==> config.mk <==
export PLATFORM = ihp-sg13g2
export DESIGN_NAME = scan_uart_tx
export DESIGN_NICKNAME = d
export VERILOG_FILES = /design/src/rtl/scan_uart_tx.sv
export SDC_FILE = /design/constraint.sdc
export NUM_CORES = 1
export LEC_CHECK = 0
export BUFFER_PORTS_ARGS = -buffer_cell sg13g2_buf_2
export CAP_MARGIN = 20
export CORE_MARGIN = 20
export CORE_UTILIZATION = 60
export CTS_CLUSTER_DIAMETER = 80
export DETAILED_ROUTE_END_ITERATION = 12
export PLACE_DENSITY = 0.81
export SLEW_MARGIN = 20
export SYNTH_ARGS = -nofsm -noshare
export SYNTH_HDL_FRONTEND = slang
export SYNTH_SLANG_ARGS = --single-unit
==> constraint.sdc <==
create_clock -name clk -period 2.65 [get_ports clk]
set_clock_uncertainty 0.15 [all_clocks]
set_input_delay 0.265 -clock clk [delete_from_list [all_inputs] [get_ports clk]]
set_output_delay 0.265 -clock clk [all_outputs]
set_load 0.01 [all_outputs]
==> src/rtl/scan_uart_tx.sv <==
// scan_uart_tx: packs TDO bits sampled on RTCK rising edges into bytes and returns them to the host as 8N1 serial.
module scan_uart_tx #(
    parameter int CLKS_PER_BIT = 16,
    parameter int DATA_BITS    = 8,
    parameter int FIFO_DEPTH   = 4
) (
    input  logic                          clk,
    input  logic                          reset_n,
    input  logic                          rtck,
    input  logic                          tdo,
    input  logic                          capture_en,
    input  logic                          clr_overflow,
    output logic                          tx,
    output logic                          busy,
    output logic                          overflow,
    output logic [$clog2(FIFO_DEPTH):0]   fifo_count
);
    localparam int AW = $clog2(FIFO_DEPTH);
    localparam int CW = $clog2(CLKS_PER_BIT);
    localparam int BW = $clog2(DATA_BITS);

    typedef enum logic [1:0] {IDLE, START, DATA, STOP} state_t;

    logic [1:0]           rtck_sync, tdo_sync;
    logic                 rtck_d, rise, push, pop, full, wr_en, tick, tx_n;
    logic [BW-1:0]        bit_cnt, bit_idx, bit_idx_n;
    logic [DATA_BITS-1:0] pack_sr, tx_sr, tx_sr_n;
    logic [DATA_BITS-1:0] mem [FIFO_DEPTH];
    logic [AW-1:0]        wr_ptr, rd_ptr;
    logic [CW-1:0]        timer, timer_n;
    state_t               state, state_n;

    assign rise  = rtck_sync[1] & ~rtck_d;
    assign full  = fifo_count == (AW+1)'(FIFO_DEPTH);
    assign wr_en = push & (~full | pop);
    assign tick  = timer == CW'(CLKS_PER_BIT - 1);
    assign busy  = (state != IDLE) | (fifo_count != '0);

    always_ff @(posedge clk or negedge reset_n) begin
        if (!reset_n) begin
            rtck_sync <= '0;
            tdo_sync  <= '0;
            rtck_d    <= 1'b0;
            bit_cnt   <= '0;
            pack_sr   <= '0;
            push      <= 1'b0;
        end else begin
            rtck_sync <= {rtck_sync[0], rtck};
            tdo_sync  <= {tdo_sync[0], tdo};
            rtck_d    <= rtck_sync[1];
            if (!capture_en) begin
                bit_cnt <= '0;
                pack_sr <= '0;
                push    <= 1'b0;
            end else begin
                // the byte is complete after this edge's bit lands, so it is pushed next cycle
                push <= rise && bit_cnt == BW'(DATA_BITS - 1);
                if (rise) begin
                    pack_sr[bit_cnt] <= tdo_sync[1];
                    bit_cnt <= bit_cnt == BW'(DATA_BITS - 1) ? '0 : bit_cnt + 1'b1;
                end
            end
        end
    end

    always_ff @(posedge clk) begin
        if (wr_en) mem[wr_ptr] <= pack_sr;
    end

    always_ff @(posedge clk or negedge reset_n) begin
        if (!reset_n) begin
            wr_ptr     <= '0;
            rd_ptr     <= '0;
            fifo_count <= '0;
            overflow   <= 1'b0;
        end else begin
            if (wr_en) wr_ptr <= wr_ptr + 1'b1;
            if (pop) rd_ptr <= rd_ptr + 1'b1;
            fifo_count <= fifo_count + (AW+1)'(wr_en) - (AW+1)'(pop);
            overflow   <= (push & full & ~pop) | (overflow & ~clr_overflow);
        end
    end

    always_comb begin
        state_n   = state;
        timer_n   = timer + 1'b1;
        bit_idx_n = bit_idx;
        tx_sr_n   = tx_sr;
        pop       = 1'b0;
        case (state)
            IDLE: begin
                timer_n = '0;
                if (fifo_count != '0) begin
                    pop     = 1'b1;
                    tx_sr_n = mem[rd_ptr];
                    state_n = START;
                end
            end
            START: if (tick) begin
                timer_n   = '0;
                bit_idx_n = '0;
                state_n   = DATA;
            end
            DATA: if (tick) begin
                timer_n   = '0;
                tx_sr_n   = tx_sr >> 1;
                bit_idx_n = bit_idx + 1'b1;
                if (bit_idx == BW'(DATA_BITS - 1)) state_n = STOP;
            end
            STOP: if (tick) begin
                timer_n = '0;
                // chain straight into the next start bit when more bytes wait
                if (fifo_count != '0) begin
                    pop     = 1'b1;
                    tx_sr_n = mem[rd_ptr];
                    state_n = START;
                end else begin
                    state_n = IDLE;
                end
            end
            default: state_n = IDLE;
        endcase
        tx_n = state_n == START ? 1'b0 : state_n == DATA ? tx_sr_n[0] : 1'b1;
    end

    always_ff @(posedge clk or negedge reset_n) begin
        if (!reset_n) begin
            state   <= IDLE;
            timer   <= '0;
            bit_idx <= '0;
            tx_sr   <= '0;
            tx      <= 1'b1;
        end else begin
            state   <= state_n;
            timer   <= timer_n;
            bit_idx <= bit_idx_n;
            tx_sr   <= tx_sr_n;
            tx      <= tx_n;
        end
    end
endmodule

Word level (Yosys, flattened, before mapping) --
Memory sizes are Yosys's and may differ from the RTL's. Index checks and enable logic that the tools add are counted. W data, S select, Z words.
Operators by class: multiplexer cells 32, reduce and logical (&&, ||, !) cells 10, bitwise operators 12, magnitude comparators 2, $add $sub $neg 7, eq/ne operators 13
Operators by type and width (count):
- $mux W8 | 5
- $pmux W8 S3 | 1
- $mux W3 | 5
- $mux W2 | 5
- $eq A3 B3 Y1 const B | 3
- $mux W1 | 9
- $bwmux W8 | 1
- $pmux W2 S4 | 1
- $pmux W4 S2 | 1
- $add A3 B1 Y3 const B | 2
- $eq A2 B2 Y1 const B | 3
- $ne A2 B2 Y1 const B | 3
- $pmux W3 S2 | 1
- $reduce_and A3 Y1 | 2
- $reduce_bool A3 Y1 | 2
- $and A1 B1 Y1 | 5
- $add A2 B1 Y2 const B | 2
- $add A4 B1 Y4 const B | 1
- $eq A2 B1 Y1 const B | 2
- $eq A4 B4 Y1 const B | 1
- $lt A3 B4 Y1 const B | 1
- $mux W4 | 1
- $not A1 Y1 | 4
- $reduce_bool A2 Y1 | 2
- 10 further kinds | 13
Storage, ports and cells: bits in registers 43, memories 1, RAM bits 32
Memory list:
- mem | words 4, width 8, read ports 1, clocked after memory_dff 0, write ports 1, line 28 | logic [DATA_BITS-1:0] mem [FIFO_DEPTH];

Longest topological paths before layout --
Gate-level depths: netlist of the first run.
depth in word-level cells 8, gate-level depth with buffers 7, depth with buffers taken out 5

Worst setup path before layout of the first run --
OpenSTA, ideal clock, no wires.
kind reg2reg, from register fifo_count[0], to register tx, setup time 126 ps, path buffers 1, clock period less this slack 1164 ps, arrival 887 ps, stages on the path, launching flop included 7, slack 1486 ps, data required time 2374 ps, cells stage by stage dfrbpq_1 -> buf_8 -> nor3_2 -> nand2b_1 -> o21ai_1 -> a221oi_1 -> o21ai_1
Between the ends: word-level cells in the longest chain between the ends 7, elaborated cells between the ends (all ways) 12
Ends and longest elaborated chain:
- start, declared | line 16 | output logic [$clog2(FIFO_DEPTH):0] fifo_count
- start signal, assigned | line 79 | fifo_count <= fifo_count + (AW+1)'(wr_en) - (AW+1)'(pop);
- $reduce_bool A3 Y1 * | line 93, 113
- $mux W1 | line 113 | if (fifo_count != '0) begin
- $mux W2 | line 110 | STOP: if (tick) begin
- $pmux W2 S4 | line 90 | case (state)
- $eq A2 B2 Y1 | line 123 | tx_n = state_n == START ? 1'b0 : state_n == DATA ? tx_sr_n[0] : 1'b1;
- $mux W1 | line 123
- $mux W1 * | line 123
- end signal, assigned | line 138 | tx <= tx_n;
- end, declared | line 13 | output logic tx,
Mark *: on every way between the ends. The rest lies on a longest branch, timed or not. The select of a mux whose other input is x is not followed. A chain may end at the register's enable or synchronous reset.

Final worst setup path of the first run --
from register timer[1], to memory mem[2][3]
Between the ends: word-level cells in the longest chain between the ends 7
Ends and longest elaborated chain:
- start, declared | line 30 | logic [CW-1:0] timer, timer_n;
- start signal, assigned | line 135 | timer <= timer_n;
- $eq A4 B4 Y1 | line 36 | assign tick = timer == CW'(CLKS_PER_BIT - 1);
- $mux W1 | line 110
- $pmux W1 S2 | line 90
- $or A1 B1 Y1 | line 35 | assign wr_en = push & (~full | pop);
- $and A1 B1 Y1 | line 35
- $mux W1 | line 67 | if (wr_en) mem[wr_ptr] <= pack_sr;
- $mux W1 (implied by the code) | line 67
- end, declared | line 28
Every way passes these cells.

==> results of run 1 <==
[how the worst max path moves through the flow]
stage,start,end,slack (ns),cells after the start
6_report,timer[1],mem[2][3],1.10,5
5_1_grt,timer[0],mem[0][0],1.0,5
4_1_cts,timer[1],mem[2][3],1.10,5
3_5_place_dp,timer[1],mem[2][3],1.10,5
3_3_place_gp,timer[0],mem[0][3],1.17,5
2_1_floorplan,fifo_count[0],tx,1.49,6
[power breakdown]
group          switching (W)  internal (W)  total [W]
logic              0.0000307     0.0000237  0.0000545
clock network       0.000288      0.000460   0.000748
registers          0.0000115       0.00154    0.00156
total               0.000330       0.00203    0.00236
[cells by family (layout without fill, tap and decap cells)]
family | Yosys count | after routing | share of synthesized area
other cells | 1 | 32 | 0.00114
buf+inv | 25 | 66 | 0.0399
mux | 46 | 46 | 0.156
compound gates | 39 | 39 | 0.0638
flops | 75 | 75 | 0.578
xor+xnor | 13 | 13 | 0.0297
simple gates | 94 | 94 | 0.131
[sequential cells by signal, indices dropped and copies added (netlist names), 3 cells and up]
signal      cells
fifo_count      3
pack_sr         8
tx_sr           8
bit_cnt         3
bit_idx         3
timer           4
mem            32
[cells in the mapped netlist, drive strengths merged]
cell,number,area (um^2)
dfrbpq,75,3670
mux2,38,689
nand2,28,203
nor2,19,149
buf,15,200
o21ai,14,127
a21oi,11,116
a22oi,10,108
inv,10,54.4
nor3,10,112
and2,9,81.6
mux4,8,305
xor2,7,102
nand2b,6,54.4
nor4,6,65.3
xnor2,6,87.1
nand3,5,45.4
nor2b,4,36.3
nand4,3,32.7
a21o,2,25.4
a221oi,2,29.0
and4,2,29.0
nand3b,1,12.7
or4,1,14.5
tiehi,1,7.26
[what timing repair did]
| item | in CTS | in global routing |
|---|---|---|
| endpoints found under the setup margin | 0 | 0 |
| endpoints found under the hold margin | 10 | 0 |
| hold buffers | 5 | 0 |
[metal layers]
layer   wire (um)  vias to the layer above
Metal1          -                     1213
Metal2       4720                      958
Metal3       3490                       37
Metal4        206                        0
Metal5          0                        -
[stage by stage]
step	hold slack (ns)	area [um^2]	util	power (W)	setup WS, ns
after floorplan	0.0336	6590	-	0.00160	1.49
after global placement	0.0365	6620	0.655	0.00162	1.17
after detailed placement	0.0435	6620	0.655	0.00162	1.10
after CTS	0.0530	7120	0.705	0.00237	1.10
after global routing	0.0588	7120	0.705	0.00242	0.998
final	0.0507	7120	0.705	0.00236	1.10
[layout by cell type (no fill, tap or decap), drive strengths merged, types with 2 or more instances in the layout]
cell type	Yosys	routed
a21o	2	2
nand3	5	5
nand2	28	28
mux4	8	8
nor2b	4	4
xnor2	6	6
inv	10	15
nand4	3	3
nor2	19	19
and4	2	2
a22oi	10	10
nor4	6	6
xor2	7	7
dfrbpq	75	75
mux2	38	38
a221oi	2	2
nor3	10	10
buf	15	46
dlygate4sd3	0	5
o21ai	14	14
and2	9	9
a21oi	11	11
tiehi	1	32
nand2b	6	6
[final cells by class]
class                      instances  area (um^2)  area share
multi-input combinational        192         2430       0.341
tie                               32          232      0.0326
clock inverter                     5         27.2     0.00382
clock buffer                      17          392      0.0551
timing repair buffer              34          312      0.0438
sequential                        75         3670       0.516
inverter                          10         54.4     0.00765
[critical path: stages, from the launching register on]
cell	delay [ns]
dfrbpq_1	0.23
and4_1	0.20
a21oi_2	0.14
nand2_1	0.10
nand3_1	0.40
mux2_1	0.22
==> reports/metrics.yaml, run 1 <==
status: "finished, violations left"
violations: "fanout limit"
die_width_um: 143
crit_path_max_fanout: 8
cts.path.max_buffers: 2
vias: 2208
hold-path-endpoint: "rtck_sync[1]"
post_cts_resized: 0
powerDensity_nw_per_um2: 331
ir_worst_vdd_mv: 2.55
syn_area_um2: 6360
r2r.worst_path.cells: 5
stdcell_count: 365
r2r_start: "timer[1]"
fill_cells: 436
metal3_usage: 0.0942
layout.nets: 368
grt_overflow: 0
post-route-min-period_ns: 1.55
tap_cells: 0
critPathKind: "register to register"
grt_max_degree: 17
first_global_vias: 2273
slew_headroom: 0.819
placement.io_buffers: 11
drtIter0Drc: 139
dp.cells: 338
gp_congestion: 0.472
cp-start-kind: "register"
finalSetupViolCount: 0
fmax_mhz: 643
power_leakage_nw: 229
grt_usage: 0.0625
r2r_end: "mem[2][3]"
maxCapViolations: 0
start_util: 0.630
antenna_found_initial: 0
post_drt_wl_per_cell_um: 23.1
syn_avg_cell_area_um2: 21.7
grtUsagemetal4: 0
wl_um: 8420
n_antenna_cell: 0
finalHoldViolCount: 0
die_y_um: 143
ctsHtreeMaxLevel: 4
required_ns: 2.71
clock_sinks: 75
hold_class: "register to register"
root_buffer: "buf_4"
post-route-period-util: 0.587
finalSetupTns_ns: 0
synth_cell_type_count: 31
drt_pass1_iterations: 4
dieArea_um2: 20400
ys_seq_area_frac: 0.578
rsz0062_at_grt: "no"
post-dp-hpwl_um: 6380
tightest_slew_ns: 0.454
drive_gt1_frac: 0.101
rrSetupSlack_ns: 1.10
clk_latency_ns: 0.33
drv_slew: 0
synthCells: 293
cp_data_arrival_time_ns: 1.62
min_from: "rtck_sync[0]"
grt_pass1_wl_um: 14000
yosysWarnings: 1
drv_fanout: 1
via_per_inst: 6.05
area_delta_synth_final_pct: 11.9
busiest_layer: "Metal2"
cts_tree: "done"
whs_path_depth: 0
ant_nets: 0
drc: 0
numCtsBuffers: 17
clkTransAtPathRegs_ns: 0.03
postCtsSetupRepairBufs: 0
num_rows: 26
use_metal2: 0.164
io-pin-count: 12
end_kind: "register"
synth-seq-cells: 75
design.core.area_um2: 10100
Note: power is estimated with default switching activity, not from simulation.
==> inputs of run 2 (changes only) <==
Clock period 2.65 ns to 1.6 ns, I/O delays scaled along.
==> reports/metrics.yaml, run 2 (synthesis results as in run 1) <==
status: "finished, violations left"
layout_commonest_cell: "dfrbpq_1"
wl_metal3_um: 3780  # +8.2%
area_delta_synth_final_pct: 12.7
critPathKind: "register to register"
rsz0062_at_grt: "no"
drc: 0  # unchanged
r2r_end: "mem[2][1]"
gp_congestion: 0.471  # -0.17%
r2r.worst_path.cells: 5  # unchanged
design.core.area_um2: 10100  # unchanged
slew_headroom: 0.807  # -0.0115
crit_path_max_fanout: 8  # unchanged
p_seq_frac: 0.660  # about the same
hold_ws_ns: 0.0452  # -0.00549 ns
tap_cells: 0  # unchanged
drt_pass1_iterations: 4  # unchanged
grt_pass1_wl_um: 14800  # +6.0%
die_y_um: 143  # unchanged
layout.nets: 374  # +1.6%
ctsHtreeMaxLevel: 4  # unchanged
top_register: "mem"
end_kind: "register"
layout.cells.most_common_list: "dfrbpq_1, mux2_1, tiehi"
regArea_um2: 3670  # unchanged
finalSetupViolCount: 0  # unchanged
grt_usage: 0.0662  # +0.00372
dieArea_um2: 20400  # unchanged
combinationalPowerShare: 0.023  # about the same
first_global_vias: 2338  # +2.9%
clk_latency_ns: 0.33  # about the same
cts_tree: "done"
power_leakage_nw: 224  # -2.3%
wl_metal4_um: 201  # -2.4%
post_drt_wl_per_cell_um: 24.2  # +4.9%
finalSetupTns_ns: 0  # unchanged
clock_sinks: 75  # unchanged
required_ns: 1.66  # -1.05 ns
die_width_um: 143  # unchanged
rrSetupSlack_ns: 0.11  # -0.98 ns
r2r_start: "timer[1]"
antenna_found_initial: 0  # unchanged
placement.io_buffers: 11  # unchanged
n_antenna_cell: 0  # unchanged
num_rows: 26  # unchanged
fin_ws_ns: 0.114  # -0.981 ns
drv_fanout: 1  # unchanged
numCtsBuffers: 17  # unchanged
start_util: 0.630  # unchanged
post-route-period-util: 0.929  # +0.342
largest_reg_flops: 32  # unchanged
post-route-min-period_ns: 1.49  # -0.0692 ns
place_worst_setup_slack_ns: 0.0874  # -1.02 ns
drive_gt1_frac: 0.108  # +0.00645
pwr-share-clk: 0.317  # about the same
crit_path_end: "mem[2][1]"
fmax_mhz: 673  # +4.7%
p_int_w: 0.00336  # +66%
vias: 2281  # +3.3%
finalHoldViolCount: 0  # unchanged
largestRegisters: "mem x32, pack_sr x8, tx_sr x8"
grt_overflow: 0  # unchanged
grt_max_degree: 17  # unchanged
metal2Wirelength_um: 5000  # +5.8%
cp_data_arrival_time_ns: 1.54  # -0.08 ns
p_sw_frac: 0.140  # about the same
tightest_slew_ns: 0.483  # +0.0288 ns
via_per_inst: 6.15  # +1.6%
wl_um: 8980  # +6.6%
multiInputGateArea_um2: 2430  # about the same
fin_util: 0.710  # +0.00539
cp-start-kind: "register"
cts.path.max_buffers: 2  # unchanged
drtIter0Drc: 144  # +3.6%
ant_nets: 0  # unchanged
switchingPower_w: 0.000547  # +66%
crit_start: "timer[1]"
post-dp-hpwl_um: 6550  # +2.6%
powerDensity_nw_per_um2: 545  # +64%
drv_slew: 0  # unchanged
root_buffer: "buf_4"
clkTransAtPathRegs_ns: 0.03  # about the same
violations: "fanout limit"
hold_class: "register to register"
ir_worst_vdd_mv: 5.04  # +97%
maxCapViolations: 0  # unchanged
fill_cells: 441  # +1.1%
io-pin-count: 12  # unchanged
p_total_w: 0.00391  # +66%
-- run 2: worst min path at each step --
stage | startpoint | to | slack [ns] | depth (start not counted)
2_1_floorplan | rtck_sync[0] | rtck_sync[1] | 0.03 | 0
3_3_place_gp | tdo_sync[0] | tdo_sync[1] | 0.04 | 0
4_1_cts | tdo_sync[0] | tdo_sync[1] | 0.05 | 0
6_report | tdo_sync[0] | tdo_sync[1] | 0.05 | 0
3_5_place_dp | rtck_sync[0] | rtck_sync[1] | 0.04 | 0
5_1_grt | tdo_sync[0] | tdo_sync[1] | 0.05 | 0
-- run 2: through the flow --
stage	area, um^2	cells
2_1_floorplan	6590	324
3_3_place_gp	6660	343
3_5_place_dp	6660	343
4_1_cts	7160	370
5_1_grt	7170	371
6_report	7170	371
-- run 2: final cells by class --
type | count | area share
Inverter | 10 | 0.00759
Timing Repair Buffer | 40 | 0.0508
Clock buffer | 17 | 0.0546
Clock inverter | 5 | 0.00379
Tie cell | 32 | 0.0324
Multi-Input combinational cell | 192 | 0.338
Sequential cell | 75 | 0.512
-- run 2: critical path, cell delays in order, from the launching register on --
cell and delay [ns]:
dfrbpq_1 0.22, and4_1 0.20, a21oi_2 0.07, nand2_1 0.08
nand3_1 0.42, mux2_1 0.23
-- run 2: power by group through the flow --
stage | Combinational [W] | Sequential (W) | Clock [W]
floorplan | 0.0000542 | 0.00260 | 0
global placement | 0.0000803 | 0.00260 | 0
detailed placement | 0.0000820 | 0.00260 | 0
CTS | 0.0000904 | 0.00258 | 0.00127
global route | 0.000102 | 0.00258 | 0.00134
finish | 0.0000912 | 0.00258 | 0.00124
-- run 2: metal layers --
metal	GRT usage	up-vias	part of all wire
Metal5	0	-	0
Metal4	0	0	0.022
Metal3	0.100	54	0.42
Metal2	0.174	1002	0.56
Metal1	-	1225	-
-- run 2: timing repair --
item                       in CTS  in global routing
resized for setup               0                  1
setup buffers                   0                  1
setup endpoints to repair       0                  9
hold endpoints to repair       19                  0
hold buffers                    5                  0
